--- config.mk ---
export PLATFORM = asap7
export DESIGN_NAME = contador_filtrado_param
export DESIGN_NICKNAME = d
export VERILOG_FILES = /design/src/rtl/contador_filtrado_param.sv
export SDC_FILE = /design/constraint.sdc
export NUM_CORES = 1
export LEC_CHECK = 0
export BUFFER_PORTS_ARGS = -buffer_cell BUFx2_ASAP7_75t_R
export CAP_MARGIN = 20
export CORE_MARGIN = 2
export CORE_UTILIZATION = 28
export CORNER = BC
export DETAILED_ROUTE_END_ITERATION = 7
export PLACE_DENSITY = 0.59
export SETUP_SLACK_MARGIN = 50.0
export SLEW_MARGIN = 20
export SYNTH_ARGS = -nofsm -noshare
export SYNTH_HDL_FRONTEND = slang
export SYNTH_SLANG_ARGS = --single-unit
--- constraint.sdc ---
# times in ps, capacitances in fF
create_clock -name clock -period 219 [get_ports clock]
set_input_delay 10.95 -clock clock [delete_from_list [all_inputs] [get_ports clock]]
set_output_delay 10.95 -clock clock [all_outputs]
set_load 5 [all_outputs]
--- src/rtl/contador_filtrado_param.sv ---
`default_nettype none
// ============================================================================
// Module      : contador_filtrado_param
// Description : Debounced push-button driving a modulo up/down counter with
//               wrap pulse and hex 7-segment decoder; CARGA_PARALELA_EN adds
//               a saturating parallel load.
// Revision    : 1.0 - initial release
// ============================================================================
module contador_filtrado_param #(
    parameter int LARGURA       = 4,
    parameter int MODULO        = 16,
    parameter int FILTRO_CICLOS = 4
) (
    input  logic               clock,
    input  logic               reset,
    input  logic               botao,
    input  logic               habilita,
    input  logic               sentido,
`ifdef CARGA_PARALELA_EN
    input  logic               carga,
    input  logic [LARGURA-1:0] valor_carga,
`endif
    output logic [LARGURA-1:0] S,
    output logic               estouro,
    output logic [6:0]         seg
);

    localparam int                  FILTRO_W   = (FILTRO_CICLOS > 1) ? $clog2(FILTRO_CICLOS) : 1;
    localparam logic [FILTRO_W-1:0] FILTRO_FIM = FILTRO_W'(FILTRO_CICLOS - 1);
    localparam logic [LARGURA-1:0]  CONTA_MAX  = LARGURA'(MODULO - 1);

    generate
        if (LARGURA < 1 || LARGURA > 16) begin : g_erro_largura
            $fatal(1, "contador_filtrado_param: LARGURA must be 1..16");
        end
        if (MODULO < 2 || MODULO > (1 << LARGURA)) begin : g_erro_modulo
            $fatal(1, "contador_filtrado_param: MODULO must be 2..2**LARGURA");
        end
        if (FILTRO_CICLOS < 1) begin : g_erro_filtro
            $fatal(1, "contador_filtrado_param: FILTRO_CICLOS must be >= 1");
        end
    endgenerate

    logic                sinc_1;
    logic                botao_sync;
    logic                estavel;
    logic                estavel_atraso;
    logic [FILTRO_W-1:0] filtro_cnt;
    logic                evento;
    logic [LARGURA-1:0]  prox_s;
    logic                prox_estouro;
    logic [3:0]          nibble;

    always_ff @(posedge clock or posedge reset) begin
        if (reset) begin
            sinc_1     <= 1'b0;
            botao_sync <= 1'b0;
        end else begin
            sinc_1     <= botao;
            botao_sync <= sinc_1;
        end
    end

    // The stable value only flips after FILTRO_CICLOS consecutive differing samples.
    always_ff @(posedge clock or posedge reset) begin
        if (reset) begin
            estavel        <= 1'b0;
            estavel_atraso <= 1'b0;
            filtro_cnt     <= '0;
        end else begin
            estavel_atraso <= estavel;
            if (botao_sync == estavel) begin
                filtro_cnt <= '0;
            end else if (filtro_cnt == FILTRO_FIM) begin
                estavel    <= botao_sync;
                filtro_cnt <= '0;
            end else begin
                filtro_cnt <= filtro_cnt + 1'b1;
            end
        end
    end

    assign evento = estavel & ~estavel_atraso;

`ifdef CARGA_PARALELA_EN
    localparam logic [LARGURA:0] MODULO_EXT = (LARGURA+1)'(MODULO);
    logic [LARGURA-1:0] carga_sat;
    assign carga_sat = ({1'b0, valor_carga} >= MODULO_EXT) ? CONTA_MAX : valor_carga;
`endif

    always_comb begin
        prox_s       = S;
        prox_estouro = 1'b0;
        if (evento && habilita) begin
            if (sentido) begin
                if (S == CONTA_MAX) begin
                    prox_s       = '0;
                    prox_estouro = 1'b1;
                end else begin
                    prox_s = S + 1'b1;
                end
            end else begin
                if (S == '0) begin
                    prox_s       = CONTA_MAX;
                    prox_estouro = 1'b1;
                end else begin
                    prox_s = S - 1'b1;
                end
            end
        end
`ifdef CARGA_PARALELA_EN
        // A load overrides and swallows any same-cycle event.
        if (carga) begin
            prox_s       = carga_sat;
            prox_estouro = 1'b0;
        end
`endif
    end

    always_ff @(posedge clock or posedge reset) begin
        if (reset) begin
            S       <= '0;
            estouro <= 1'b0;
        end else begin
            S       <= prox_s;
            estouro <= prox_estouro;
        end
    end

    generate
        if (LARGURA >= 4) begin : g_nibble_direto
            assign nibble = S[3:0];
        end else begin : g_nibble_estendido
            assign nibble = {{(4-LARGURA){1'b0}}, S};
        end
    endgenerate

    always_comb begin
        seg = 7'b0000000;
        case (nibble)
            4'h0: seg = 7'b1111110;
            4'h1: seg = 7'b0110000;
            4'h2: seg = 7'b1101101;
            4'h3: seg = 7'b1111001;
            4'h4: seg = 7'b0110011;
            4'h5: seg = 7'b1011011;
            4'h6: seg = 7'b1011111;
            4'h7: seg = 7'b1110000;
            4'h8: seg = 7'b1111111;
            4'h9: seg = 7'b1111011;
            4'hA: seg = 7'b1110111;
            4'hB: seg = 7'b0011111;
            4'hC: seg = 7'b1001110;
            4'hD: seg = 7'b0111101;
            4'hE: seg = 7'b1001111;
            4'hF: seg = 7'b1000111;
            default: seg = 7'b0000000;
        endcase
    end

endmodule
`default_nettype wire

--- asap7_excerpts/config.mk ---
# Some lines of asap7/config.mk
# A value set with ?= is a default, which the design's own settings replace.
export DONT_USE_CELLS          = *x1p*_ASAP7* *xp*_ASAP7*
export DONT_USE_CELLS          += SDF* ICG*
export PLACE_DENSITY ?= 0.60
export MIN_ROUTING_LAYER       ?= M2
export MIN_CLK_ROUTING_LAYER   ?= M4
export MAX_ROUTING_LAYER       ?= M7
--- asap7_excerpts/tech.lef ---
# Some lines of asap7/lef/asap7_tech_1x_201209.lef
LAYER M2
  TYPE ROUTING ;
  DIRECTION HORIZONTAL ;
  WIDTH 0.018 ;
  PITCH 0.045 0.036 ;
END M2
LAYER M3
  TYPE ROUTING ;
  DIRECTION VERTICAL ;
  PITCH 0.036 ;
  WIDTH 0.018 ;
END M3
LAYER M4
  TYPE ROUTING ;
  DIRECTION HORIZONTAL ;
  PITCH 0.048 ;
  WIDTH 0.024 ;
END M4
LAYER M5
  TYPE ROUTING ;
  DIRECTION VERTICAL ;
  PITCH 0.048 ;
  WIDTH 0.024 ;
END M5
LAYER M6
  TYPE ROUTING ;
  DIRECTION HORIZONTAL ;
  PITCH 0.064 ;
  WIDTH 0.032 ;
END M6
LAYER M7
  TYPE ROUTING ;
  DIRECTION VERTICAL ;
  PITCH 0.064 ;
  WIDTH 0.032 ;
  TYPE ROUTING ;
  DIRECTION VERTICAL ;
END M7
# Some lines of asap7/lef/asap7sc7p5t_28_R_1x_220121a.lef
SITE asap7sc7p5t
  CLASS CORE ;
  SIZE 0.054 BY 0.270 ;
END asap7sc7p5t
--- asap7_excerpts/setRC.tcl ---
# Some lines of asap7/setRC.tcl
# kohm/um and fF/um, for estimates until the routed wires are extracted.
set_layer_rc -layer M2 -resistance 4.62311E-02 -capacitance 1.84542E-01
set_layer_rc -layer M3 -resistance 3.63251E-02 -capacitance 1.53955E-01
set_layer_rc -layer M4 -resistance 2.03083E-02 -capacitance 1.89434E-01
set_layer_rc -layer M5 -resistance 1.93005E-02 -capacitance 1.71593E-01
set_layer_rc -layer M6 -resistance 1.18619E-02 -capacitance 1.76146E-01
set_layer_rc -layer M7 -resistance 1.25311E-02 -capacitance 1.47030E-01
set_wire_rc -signal -resistance 3.23151E-02 -capacitance 1.73323E-01
set_wire_rc -clock -resistance 5.13971E-02 -capacitance 1.44549E-01
--- asap7_excerpts/cells.lib ---
/* Excerpt of the cell library that the flow read, with its values unchanged. Cells: for some kinds
   of gate, the type with the most instances after synthesis of the first run. Some cells of the
   worst setup path after synthesis of the first run are included. Delay tables are given for some
   arcs of that path, cut to the rows and columns near its slews and loads. Where several tables fit
   an arc's edges, the slowest sets its delay; tables that set no delay on this path are left out.
   Further tables are examples, with their first few index points only. All files have the units and
   conditions of the first. Other cells, attributes and tables are omitted. */
/* asap7/lib/NLDM/asap7sc7p5t_INVBUF_RVT_FF_nldm_220122.lib.gz */
library (asap7sc7p5t_INVBUF_RVT_FF_nldm_211120) {
  delay_model : table_lookup;
  capacitive_load_unit (1,ff);
  leakage_power_unit : "1pW";
  time_unit : "1ps";
  voltage_unit : "1V";
  input_threshold_pct_fall : 50;
  input_threshold_pct_rise : 50;
  nom_temperature : 0;
  nom_voltage : 0.77;
  output_threshold_pct_fall : 50;
  output_threshold_pct_rise : 50;
  slew_lower_threshold_pct_fall : 10;
  slew_lower_threshold_pct_rise : 10;
  slew_upper_threshold_pct_fall : 90;
  slew_upper_threshold_pct_rise : 90;
  operating_conditions (PVT_0P77V_0C) {
    process : 1;
    temperature : 0;
    voltage : 0.77;
  }
  lu_table_template (delay_template_7x7_x1) {
    variable_1 : input_net_transition;
    variable_2 : total_output_net_capacitance;
  }
  cell (BUFx3_ASAP7_75t_R) {
    area : 0.08748;
    pin (Y) {
      direction : output;
      function : "A";
      max_capacitance : 92.16;
      timing () {
        related_pin : "A";
        timing_sense : positive_unate;
        timing_type : combinational;
        cell_fall (delay_template_7x7_x1) {
          index_1 ("20, 40, 80");
          index_2 ("2.88, 5.76, 11.52");
          values ( \
            "18.4813, 21.196, 26.0084", \
            "23.1935, 26.0286, 30.9357", \
            "29.7985, 32.795, 37.8172" \
          );
        }
      }
    }
    pin (A) {
      direction : input;
      capacitance : 0.693513;
      rise_capacitance : 0.693366;
      fall_capacitance : 0.693513;
    }
  }
}
/* asap7/lib/NLDM/asap7sc7p5t_OA_RVT_FF_nldm_211120.lib.gz */
library (asap7sc7p5t_OA_RVT_FF_nldm_211120) {
  lu_table_template (delay_template_7x7_x1) {
    variable_1 : input_net_transition;
    variable_2 : total_output_net_capacitance;
  }
  power_lut_template (power_template_7x7_x1) {
    variable_1 : input_transition_time;
    variable_2 : total_output_net_capacitance;
  }
  cell (OA21x2_ASAP7_75t_R) {
    area : 0.10206;
    leakage_power () {
      value : 118.393;
    }
    pin (Y) {
      direction : output;
      function : "(A1 * B) + (A2 * B)";
      max_capacitance : 92.16;
      timing () {
        related_pin : "A2";
        timing_sense : positive_unate;
        timing_type : combinational;
        cell_fall (delay_template_7x7_x1) {
          index_1 ("5, 10");
          index_2 ("1.44, 2.88, 5.76");
          values ( \
            "16.8908, 19.3758, 23.4994", \
            "18.2879, 20.7219, 24.8418" \
          );
        }
      }
      internal_power () {
        related_pin : "B";
        when : "(!A1 * A2)";
        rise_power (power_template_7x7_x1) {
          index_1 ("5, 10, 20");
          index_2 ("1.44, 2.88, 5.76");
          values ( \
            "0.2211, 0.231332, 0.242734", \
            "0.215092, 0.224645, 0.236653", \
            "0.210249, 0.217085, 0.221296" \
          );
        }
      }
    }
    pin (A1) {
      direction : input;
      capacitance : 0.618357;
      rise_capacitance : 0.61012;
      fall_capacitance : 0.618357;
    }
    pin (A2) {
      direction : input;
      capacitance : 0.64849;
      rise_capacitance : 0.64849;
      fall_capacitance : 0.648421;
    }
    pin (B) {
      direction : input;
      capacitance : 0.636321;
      rise_capacitance : 0.636321;
      fall_capacitance : 0.629252;
    }
  }
}
/* asap7/lib/NLDM/asap7sc7p5t_SIMPLE_RVT_FF_nldm_211120.lib.gz */
library (asap7sc7p5t_SIMPLE_RVT_FF_nldm_250407) {
  lu_table_template (delay_template_7x7) {
    variable_1 : input_net_transition;
    variable_2 : total_output_net_capacitance;
  }
  cell (NAND2x1_ASAP7_75t_R) {
    area : 0.08748;
    pin (Y) {
      direction : output;
      function : "(!A) + (!B)";
      max_capacitance : 46.08;
      timing () {
        related_pin : "B";
        timing_sense : negative_unate;
        timing_type : combinational;
        cell_rise (delay_template_7x7) {
          index_1 ("10, 20");
          index_2 ("1.44, 2.88, 5.76");
          values ( \
            "9.91639, 13.8902, 21.6295", \
            "12.84, 17.2648, 25.0184" \
          );
        }
      }
    }
    pin (A) {
      direction : input;
      capacitance : 1.07898;
      rise_capacitance : 1.07898;
      fall_capacitance : 1.04531;
    }
    pin (B) {
      direction : input;
      capacitance : 1.08055;
      rise_capacitance : 1.07894;
      fall_capacitance : 1.08055;
    }
  }
  cell (NOR2x1_ASAP7_75t_R) {
    area : 0.08748;
    cell_leakage_power : 45.8729;
    leakage_power () {
      value : 45.8729;
    }
    pin (Y) {
      direction : output;
      function : "(!A * !B)";
      max_capacitance : 46.08;
    }
    pin (A) {
      direction : input;
      capacitance : 1.08944;
      rise_capacitance : 1.05275;
      fall_capacitance : 1.08944;
    }
    pin (B) {
      direction : input;
      capacitance : 1.10419;
      rise_capacitance : 1.10419;
      fall_capacitance : 1.10223;
    }
  }
  cell (XNOR2x2_ASAP7_75t_R) {
    area : 0.16038;
    pin (Y) {
      direction : output;
      function : "(A * B) + (!A * !B)";
      max_capacitance : 92.16;
      timing () {
        related_pin : "B";
        timing_sense : negative_unate;
        timing_type : combinational;
        when : "!A";
        cell_fall (delay_template_7x7) {
          index_1 ("20, 40");
          index_2 ("1.44, 2.88, 5.76");
          values ( \
            "27.6704, 30.2613, 34.5213", \
            "30.3133, 32.8804, 37.1038" \
          );
        }
      }
    }
    pin (A) {
      direction : input;
      capacitance : 1.08224;
      rise_capacitance : 1.07583;
      fall_capacitance : 1.08224;
    }
    pin (B) {
      direction : input;
      capacitance : 1.01434;
      rise_capacitance : 1.01434;
      fall_capacitance : 0.918217;
    }
  }
}
/* asap7/lib/NLDM/asap7sc7p5t_SEQ_RVT_FF_nldm_220123.lib */
library (asap7sc7p5t_SEQ_RVT_FF_nldm_220123) {
  lu_table_template (delay_template_7x7) {
    variable_1 : input_net_transition;
    variable_2 : total_output_net_capacitance;
  }
  power_lut_template (passive_power_template_7x1) {
    variable_1 : input_transition_time;
  }
  cell (DFFASRHQNx1_ASAP7_75t_R) {
    area : 0.37908;
    leakage_power () {
      value : 190.671;
    }
    pin (QN) {
      direction : output;
      function : "IQN";
      max_capacitance : 46.08;
      timing () {
        related_pin : "CLK";
        timing_sense : non_unate;
        timing_type : rising_edge;
        cell_fall (delay_template_7x7) {
          index_1 ("5, 10, 20");
          index_2 ("1.44, 2.88, 5.76");
          values ( \
            "40.4407, 46.7566, 56.3899", \
            "41.9779, 48.2945, 57.9249", \
            "44.7739, 51.0991, 60.73" \
          );
        }
      }
    }
    pin (CLK) {
      direction : input;
      capacitance : 0.503152;
      rise_capacitance : 0.503152;
      fall_capacitance : 0.502958;
      internal_power () {
        when : "(!D * !RESETN * !SETN * !QN)";
        rise_power (passive_power_template_7x1) {
          index_1 ("5, 10");
          values ( \
            "0.3345, 0.32966" \
          );
        }
      }
    }
    pin (D) {
      direction : input;
      capacitance : 0.623429;
      rise_capacitance : 0.623429;
      fall_capacitance : 0.620511;
    }
    pin (RESETN) {
      direction : input;
      capacitance : 0.802909;
      rise_capacitance : 0.802909;
      fall_capacitance : 0.800303;
    }
    pin (SETN) {
      direction : input;
      capacitance : 1.16446;
      rise_capacitance : 1.16211;
      fall_capacitance : 1.16446;
    }
    ff (IQN,IQNN) {
      clear : "!SETN";
      clocked_on : "CLK";
      next_state : "!D";
      preset : "!RESETN";
    }
  }
}
# Use of the excerpt's cells after synthesis of the first run
# lib_cell count area_um2
set synth_cells_by_type {}
lappend synth_cells_by_type {DFFASRHQNx1 11 4.170}
lappend synth_cells_by_type {OA21x2 8 0.816}
lappend synth_cells_by_type {NOR2x1 6 0.525}
lappend synth_cells_by_type {XNOR2x2 3 0.481}
lappend synth_cells_by_type {BUFx3 3 0.262}
lappend synth_cells_by_type {NAND2x1 1 0.087}
lappend synth_cells_by_type {{other types (20)} 45 4.491}
lappend synth_cells_by_type {{all cells} 77 10.833}

# Cell delays on the worst setup path before layout of the first run
# OpenSTA, ideal clock, no wires.
dict set report synth_launch {
  path_type {flip-flop to output port}
  launch_clk_at_ps 0.0
}
# lib_cell arc edges input_slew_ps fanout load_cap_fF arc_delay_ps t_out_ps
set synth_arcs {}
lappend synth_arcs {DFFASRHQNx1 {CLK to QN} {rise to fall} 0.0 4 3.76 48.2 48.2}
lappend synth_arcs {BUFx3 {A to Y} {fall to fall} 31.0 10 7.95 25.7 73.9}
lappend synth_arcs {NAND2x1 {B to Y} {fall to rise} 16.9 5 3.41 17.6 91.5}
lappend synth_arcs {XNOR2x2 {B to Y} {rise to fall} 26.6 1 0.65 27.1 118.6}
lappend synth_arcs {OA21x2 {A2 to Y} {fall to fall} 6.7 1 5.00 22.9 141.5}
dict set report synth_path_end {
  arrival_time_ps 141.5
  t_required_ps 208.0
  setup_slack_ps 66.5
}

==> results of run 1 <==
==> placed cells by master (no fill, tap or decap) <==
cell / n
BUFx2: 16
BUFx3: 14
DFFASRHQNx1: 11
TIEHIx1: 11
BUFx6f: 10
OA21x2: 8
OR3x1: 6
NOR2x1: 5
AND3x1: 5
INVx1: 4
INVx2: 4
AND2x2: 4
XOR2x2: 4
XNOR2x2: 3
AND4x1: 3
XNOR2x1: 2
OA211x2: 2
INVx8: 1
NOR2x2: 1
AOI21x1: 1
NAND2x1: 1
OA22x2: 1
MAJx2: 1
OR4x1: 1
AO21x1: 1
AO21x2: 1
AND5x1: 1
BUFx4f: 1
==> repair_timing <==
action / 4_1_cts / 5_1_grt
setup buffers: 16 / 0
endpoints found under the hold margin: 12 / 0
hold buffers: 3 / 0
gates cloned: 1 / 0
endpoints found under the setup margin: 10 / 8
gates resized for setup: 22 / 4
pin swaps: 4 / 2
==> cells by family (layout without fill, tap and decap cells) <==
kind of cell | Yosys count | after routing | share of synthesized area, %
other | 1 | 11 | 0.4038
adders and majority gates | 1 | 1 | 1.211
buffers and inverters | 14 | 50 | 9.825
and+or+nand+nor | 27 | 27 | 22.61
DFF | 11 | 11 | 38.49
AOI/OAI and AO/OA | 14 | 14 | 13.86
xor gates and xnor gates | 9 | 9 | 13.59
==> layout make-up <==
| cell class | instances | area (um^2) | area share [%] |
|---|---|---|---|
| Multi-Input combinational cell | 51 | 5.613 | 34.94 |
| Sequential cell | 11 | 4.170 | 25.95 |
| Timing Repair Buffer | 37 | 3.674 | 22.87 |
| Tap cell | 44 | 1.283 | 7.985 |
| Inverter | 9 | 0.5540 | 3.448 |
| Tie cell | 11 | 0.4811 | 2.995 |
| Clock buffer | 4 | 0.2916 | 1.815 |
==> metal layers <==
metal	wire length (um)	track usage [%]
M6	0	0
M7	0	0
M2	80	5.162
M4	12	1.471
M3	128	6.774
M5	4	0.2046
==> path summary, 6_finish.rpt <==
path,from,cells past startpoint,slack (ps),endpoint
worst max-delay path,S[3]$_DFFE_PP0P_,5,30,seg[6]
worst min-delay path,botao,3,4,sinc_1$_DFF_PP0_
worst max register to register,S[0]$_DFFE_PP0P_,7,54,S[3]$_DFFE_PP0P_
worst min register to register,sinc_1$_DFF_PP0_,1,34,botao_sync$_DFF_PP0_
max in group asynchronous,reset,3,200,S[0]$_DFFE_PP0P_
min in group asynchronous,reset,3,6,botao_sync$_DFF_PP0_
==> sequential cells by signal (all words and copies together) (netlist names) <==
| register | flops |
|---|---|
| S | 4 |
| botao_sync | 1 |
| estavel | 1 |
| estavel_atraso | 1 |
| estouro | 1 |
| filtro_cnt | 2 |
| sinc_1 | 1 |
==> metrics by stage <==
step	setup WS [ps]	utilization [%]	area (um^2)
finish	30.11	43.94	16.07
global route	25.15	43.94	16.07
CTS	29.57	43.58	15.94
detailed placement	36.21	36.32	13.28
global placement	38.25	36.32	13.28
floorplan	66.54	-	11.27
==> worst reg2reg max path, delay by kind of cell, from the launching register on <==
family	cells	stage delay, ps
compound gates	1	17
xor+xnor	1	15
buf+inv	3	50
flops	1	43
simple gates	2	26
==> power by group through the flow <==
| stage | clock network (mW) | registers (mW) | logic [mW] |
|---|---|---|---|
| final | 0.0489 | 0.135 | 0.652 |
| after global routing | 0.0527 | 0.137 | 0.674 |
| after CTS | 0.0504 | 0.135 | 0.641 |
| after detailed placement | 0 | 0.170 | 0.454 |
| after global placement | 0 | 0.168 | 0.451 |
| after floorplan | 0 | 0.137 | 0.419 |
==> impl_metrics.tcl, run 1 <==
set metrics [dict create \
    grt_pass1_wl_um 373 \
    drv_cap 0 \
    num_rows 22 \
    h-tree-depth 1 \
    dp.cells 143 \
    track_usage_pct 2.853 \
    core_region_area_um2 36.57 \
    die-area_um2 104.4 \
    grt_overflow 0 \
    cts_buffer_depth 2 \
    worstPathArrival_ps 178 \
    clkTransAtPathRegs_ps 15 \
    whs_ps 4.035 \
    yosysWarnings 1 \
    fin_nets 129 \
    place.gp.congestion 0.4648 \
    internal_power_uw 487.7 \
    p_sw_uw 348.1 \
    cts_buffers 3 \
    cts_root_buf "BUFx2" \
    pin_count 17 \
    drv_slew 0 \
    wl_um 226 \
    dp.final_hpwl_um 156.4 \
    crit_buf_inv 2 \
    clock_latency_ps 29 \
    synthTopCellsByArea "DFFASRHQNx1 (38%), OA21x2 (7.5%), XOR2x2 (5.9%)" \
    setup_viol 0 \
    syn_inst 77 \
    status "finished, final reports clean" \
    p_comb_share_pct 78.0 \
    nFillCells 212 \
    fin_skew_ps 1.486 \
    crit_chain "BUFx6f -> XOR2x2 -> OA21x2 -> OA21x2 -> BUFx6f" \
    yosysSeqAreaShare_pct 38.49 \
    fin_crit_ps 188.9 \
    min_period_over_period_pct 86.25 \
    power.leakage_nw 9.449 \
    syn2layout_area_growth_pct 48.32 \
    drive_above_1_share_pct 57.72 \
    drc 0 \
    cpPeakStageDelay_ps 59 \
    vias_per_cell 5.102 \
    yosysMostFrequentCell "DFFASRHQNx1" \
    synth_area_leader_cell "DFFASRHQNx1" \
    max_freq_mhz 5294 \
    cpLargestDelayFamily "flip-flops" \
    min_path_type "input pin to flop" \
    cts_tree "done" \
    fp.dieW_um 10.22 \
    cts.sinks 11 \
    via_count 852 \
    grt_pass1_vias 809 \
    cp_max_fo 5 \
    syn_area_um2 10.83 \
    rsz0062_at_grt "yes" \
    ys_top_cells_by_count "DFFASRHQNx1 (11), OA21x2 (8), NOR2x1 (6), OR3x1 (6)" \
    final.setup.tns_ps 0 \
    async_flop_share_pct 100.0 \
    critPathCaptureType "primary output" \
    io_buffers 16 \
    grt_max_degree 12 \
    final_cells 167 \
    start_kind "flop" \
    ant_nets 0 \
    ir_drop_v 0.007602 \
    pwr-share-clk_pct 5.9 \
    worst_slew_pin_slew_ps 66.49 \
    power_uw 835.9 \
    seqPwrFrac_pct 16.1 \
    yosys.area.top_type_share_pct 38.49 \
    die_h_um 10.22 \
    ys.flop_type "DFFASRHQNx1" \
    drt_first_pass_iters 2 \
    yosysUniqueCellTypes 26 \
    synth.avg_cell_area_um2 0.1407 \
    cpMaxStageDelayCell "DFFASRHQNx1" \
    ys_seq_elements 11 \
    hold_violations 0 \
    slew_headroom_pct 79.22 \
    p_per_area_nw_per_um2 52020 \
    cp.required_ps 208 \
    drt_iter0_drc 15 \
    swShare_pct 41.65 \
    path_class "flop to primary output" \
    routedWlPerCell_um 1.353 \
    start_util_pct 29.63 \
    diodes 0 \
]
No activity file was read; power rests on OpenSTA's default activity.
==> run 2: changes to the inputs <==
ABC_AREA = 1   (was unset)
==> impl_metrics.tcl, run 2 <==
set metrics [dict create \
    status "finished, final reports clean" \
    clock_latency_ps 29 \
    fp.dieW_um 10.51 \
    grt_max_degree 12 \
    syn2layout_area_growth_pct 37.51 \
    yosysMostFrequentCell "DFFASRHQNx1" \
    final_common_cell "BUFx3" \
    io_buffers 16 \
    yosys.area.top_type_share_pct 35.18 \
    max_freq_mhz 5690 \
    place.gp.congestion 0.4864 \
    wl_m3_um 109 \
    drive_above_1_share_pct 47.24 \
    drt_iter0_drc 4 \
    syn_inst 82 \
    drt_first_pass_iters 4 \
    cpMaxStageDelayCell "DFFASRHQNx1" \
    clkTransAtPathRegs_ps 15 \
    yosysUniqueCellTypes 28 \
    ant_nets 0 \
    cpLargestDelayFamily "buffers and inverters" \
    die-area_um2 110.4 \
    worst_slew_pin_slew_ps 66.78 \
    grt_pass1_vias 862 \
    die_h_um 10.51 \
    synthTopCellsByArea "DFFASRHQNx1 (35%), NAND2x1 (7.4%), AO21x1 (5.9%)" \
    yosysSeqAreaShare_pct 35.18 \
    final_cell_mix "BUFx3 (19), BUFx2 (16), DFFASRHQNx1 (11), TIEHIx1 (11), NAND2x1 (9)" \
    cp.required_ps 208 \
    async_flop_share_pct 100.0 \
    power.leakage_nw 8.906 \
    fin_nets 133 \
    ys_top_cells_by_count "DFFASRHQNx1 (11), NAND2x1 (10), AO21x1 (8)" \
    cts.sinks 11 \
    wl_um 220 \
    track_usage_pct 2.717 \
    final.setup.tns_ps 0 \
    largest-register "S" \
    fin_crit_ps 175.7 \
    critPathCaptureType "primary output" \
    fin_skew_ps 1.444 \
    start_util_pct 29.71 \
    crit_buf_inv 3 \
    dp.final_hpwl_um 172.5 \
    cpPeakStageDelay_ps 43 \
    grt_pass1_wl_um 397 \
    core_region_area_um2 39.91 \
    setup_viol 0 \
    via_count 820 \
    slew_headroom_pct 79.13 \
    cts_buffers 3 \
    pin_count 17 \
    h-tree-depth 1 \
    drc 0 \
    grt_overflow 0 \
    vias_per_cell 4.740 \
    ir_drop_v 0.007134 \
    cts_root_buf "BUFx2" \
    hold_violations 0 \
    final_util_pct 40.85 \
    num_rows 23 \
    p_per_area_nw_per_um2 47800 \
    worstPathArrival_ps 165 \
    cts_tree "done" \
    yosysWarnings 1 \
    crit_chain "BUFx6f -> NOR2x2 -> BUFx3 -> AO21x1 -> AOI22x1 -> BUFx3" \
    path_class "flop to primary output" \
    ys_seq_elements 11 \
    diodes 0 \
    cp_max_fo 5 \
    syn_area_um2 11.85 \
    min_period_over_period_pct 80.24 \
    min_path_type "input pin to flop" \
    synth_area_leader_cell "DFFASRHQNx1" \
    start_kind "flop" \
    synth.avg_cell_area_um2 0.1446 \
    dr_wl_m4_um 9 \
    rsz0062_at_grt "yes" \
    largest_register_ffs 4 \
    largest_registers "S x4, filtro_cnt x2" \
    drv_cap 0 \
    ys.flop_type "DFFASRHQNx1" \
    drv_slew 0 \
    power_uw 779.2 \
    drt-m2-wl_um 85 \
    crit_top_cell "BUFx3" \
    cts_buffer_depth 2 \
    routedWlPerCell_um 1.272 \
]
[run 2: changes by cell type after synthesis, sizes merged, moves of 4 or more]
cell   previous run  this run
OR3               6         1
OA21              8         2
AOI21             1         6
NAND2             1        11
AO21              2         8
XNOR2             5         1
[run 2: metrics by stage]
stage          setup WS (ps)  cell area [um^2]  hold slack, ps  cells
6_report               43.27             16.30           3.721    173
2_1_floorplan          80.61             12.29          0.9782     92
3_5_place_dp           42.55             14.27           12.21    153
5_1_grt                37.41             16.30           2.788    173
3_3_place_gp           45.09             14.27           12.08    153
4_1_cts                42.73             16.11           3.075    171
[run 2: report_power, final]
group | switching (mW) | leakage (nW) | internal [mW]
clock | 0.0242 | 0.174 | 0.0242
sequential | 0.0232 | 1.26 | 0.108
combinational | 0.331 | 7.47 | 0.268
total | 0.379 | 8.91 | 0.400
[run 2: final cells by class]
cell class              count  area (um^2)
well taps                  46        1.341
multi-input cells          54        6.080
fillers                   201        23.61
flip-flops and latches     11        4.170
clock buffers               4       0.2916
repair buffers             35        3.091
tie cells                  11       0.4811
inverters                  12       0.8456
[run 2: worst min-delay path, cell delays in order]
cell   delay, ps
BUFx2         10
BUFx2         12
BUFx2         12
[run 2: per-layer routing]
layer	share of wire (%)	track usage, %
M6	0	0
M3	50	5.525
M2	39	5.602
M7	0	0
M5	6.8	1.537
M4	4.1	0.5104
[run 2: repair_timing]
| action | CTS | global route |
|---|---|---|
| setup endpoints to repair | 7 | 7 |
| setup buffers | 11 | 2 |
| hold endpoints to repair | 12 | 0 |
| resized for setup | 10 | 1 |
| hold buffers | 3 | 0 |
| pin swaps | 3 | 4 |
[run 2: logic make-up after synthesis]
logic type      Yosys count  share of synthesized area [%]
compound gates           21                          18.94
xor+xnor                  4                          5.535
buf+inv                  16                          13.65
flops                    11                          35.18
other cells               1                         0.3690
simple gates             29                          26.32
[run 2: path summary, 6_finish.rpt]
path	slack, ps	end	start	cells past startpoint
worst min-delay path	4	sinc_1$_DFF_PP0_	botao	3
worst min register to register	32	botao_sync$_DFF_PP0_	sinc_1$_DFF_PP0_	1
min in group asynchronous	6	estavel_atraso$_DFF_PP0_	reset	3
worst max-delay path	43	seg[0]	S[0]$_DFFE_PP0P_	6
max in group asynchronous	200	filtro_cnt[0]$_DFF_PP0_	reset	3
worst max register to register	55	S[3]$_DFFE_PP0P_	S[0]$_DFFE_PP0P_	8
==> run 3: changes to the inputs <==
PLACE_DENSITY = 0.6   (was 0.59)
clock period = 159 ps   (was 219 ps; I/O delays follow)
==> impl_metrics.tcl, run 3 (same netlist as run 2, synthesis figures left out) <==
set metrics [dict create \
    status "finished, violations left" \
    violations "setup timing" \
    final_util_pct 44.03 \
    max_freq_mhz 5791 \
    cp_max_fo 6 \
    final_cell_mix "BUFx3 (15), BUFx2 (13), BUFx6f (13), DFFASRHQNx1 (11), TIEHIx1 (11)" \
    worstPathArrival_ps 165 \
    power_mw 1.196 \
    min_period_over_period_pct 108.6 \
    die-area_um2 110.4 \
    via_count 827 \
    cts_buffer_depth 2 \
    layout_setup_ws_ps -13.69 \
    start_util_pct 29.71 \
    whs_ps 1.561 \
    cts.sinks 11 \
    dp.cells 156 \
    drv_cap 0 \
    clock_latency_ps 30 \
    fin_crit_ps 172.7 \
    min_path_type "input pin to asynchronous set/reset pin" \
    drt_iter0_drc 12 \
    slew_headroom_pct 79.21 \
    diodes 0 \
    syn2layout_area_growth_pct 48.21 \
    ant_nets 0 \
    cts_tree "done" \
    largest_registers "S x4, filtro_cnt x2" \
    pin_count 17 \
    setup_viol 6 \
    cts_buffers 3 \
    critPathCaptureType "primary output" \
    core_region_area_um2 39.91 \
    start_kind "flop" \
    power.leakage_nw 10.37 \
    final_common_cell "BUFx3" \
    drc 0 \
    dp.final_hpwl_um 180.2 \
    grt_max_degree 12 \
    io_buffers 16 \
    largest-register "S" \
    rsz0062_at_grt "yes" \
    grt_overflow 0 \
    largest_register_ffs 4 \
    wl_um 237 \
    nFillCells 203 \
    post-place-ws_ps 1.950 \
    place.gp.congestion 0.4807 \
    num_rows 23 \
    h-tree-depth 1 \
    fin_skew_ps 2.089 \
    final_area_um2 17.57 \
    ir_drop_v 0.009899 \
    fp.dieW_um 10.51 \
    cp.required_ps 151 \
    vias_per_cell 4.726 \
    path_class "flop to primary output" \
    routedWlPerCell_um 1.354 \
    track_usage_pct 2.830 \
    cts_root_buf "BUFx2" \
    grt_pass1_wl_um 409 \
    p_per_area_nw_per_um2 68050 \
    clkTransAtPathRegs_ps 16 \
    cp-startpoint "S[1]$_DFFE_PP0P_" \
    hold_violations 0 \
    die_h_um 10.51 \
    fin_nets 135 \
    drv_slew 0 \
    final_cells 175 \
    reg2reg_from "S[0]$_DFFE_PP0P_" \
    drive_above_1_share_pct 53.49 \
    place_area_um2 14.87 \
    drt_first_pass_iters 2 \
    grt_pass1_vias 904 \
    worst_slew_pin_slew_ps 66.53 \
    final.setup.tns_ps -66.98 \
]
==> run 3: cell types whose count changed in the layout (fill, tap and decap cells not counted), moves of 2 or more <==
cell	change
BUFx2	-3
BUFx3	-4
BUFx6f	+10
INVx1	-2
NAND2x1	-2
NAND2x2	+2
==> run 3: critical path: stages, from the launching register on <==
cell and delay [ps]:
DFFASRHQNx1 43, BUFx6f 19, BUFx6f 16, NAND2x2 10, AOI21x1 11, AO21x2 21
BUFx6f 14
==> run 3: area by class of cell <==
class	count	area [um^2]	share of cell area [%]
multi-input combinational	54	6.517	37.10
sequential	11	4.170	23.73
timing repair buffer	37	3.864	21.99
tap	46	1.341	7.635
inverter	12	0.9040	5.145
tie	11	0.4811	2.739
clock buffer	4	0.2916	1.660
==> run 3: per-layer routing <==
metal	share of wire (%)	wire (um)	vias up	global-route usage (%)
M5	4.6	11	0	1.012
M6	0	0	0	0
M7	0	0	-	0
M1	-	-	337	-
M2	35	83	445	5.189
M4	5.1	12	16	1.021
M3	55	130	29	6.385
==> run 3: timing repair <==
action / 4_1_cts / 5_1_grt
setup endpoints to repair: 18 / 18
hold endpoints to repair: 12 / 0
hold buffers: 4 / 0
pin swaps: 11 / 10
setup buffers: 10 / 1
resized for setup: 31 / 3
==> run 3: final timing paths <==
path                            cells after the start  slack [ps]                    to
worst max-delay path                                6         -14                seg[4]
max in group asynchronous                           3         143      sinc_1$_DFF_PP0_
worst max register to register                      7           7      S[3]$_DFFE_PP0P_
worst min-delay path                                3           2      S[1]$_DFFE_PP0P_
min in group clock                                  4           5      S[3]$_DFFE_PP0P_
worst min register to register                      1          32  botao_sync$_DFF_PP0_
==> run 3: where the power goes <==
group          leakage [nW]  internal [mW]  switching, mW
clock network         0.174         0.0333         0.0349
logic                  8.93          0.452          0.499
registers              1.26          0.149         0.0278
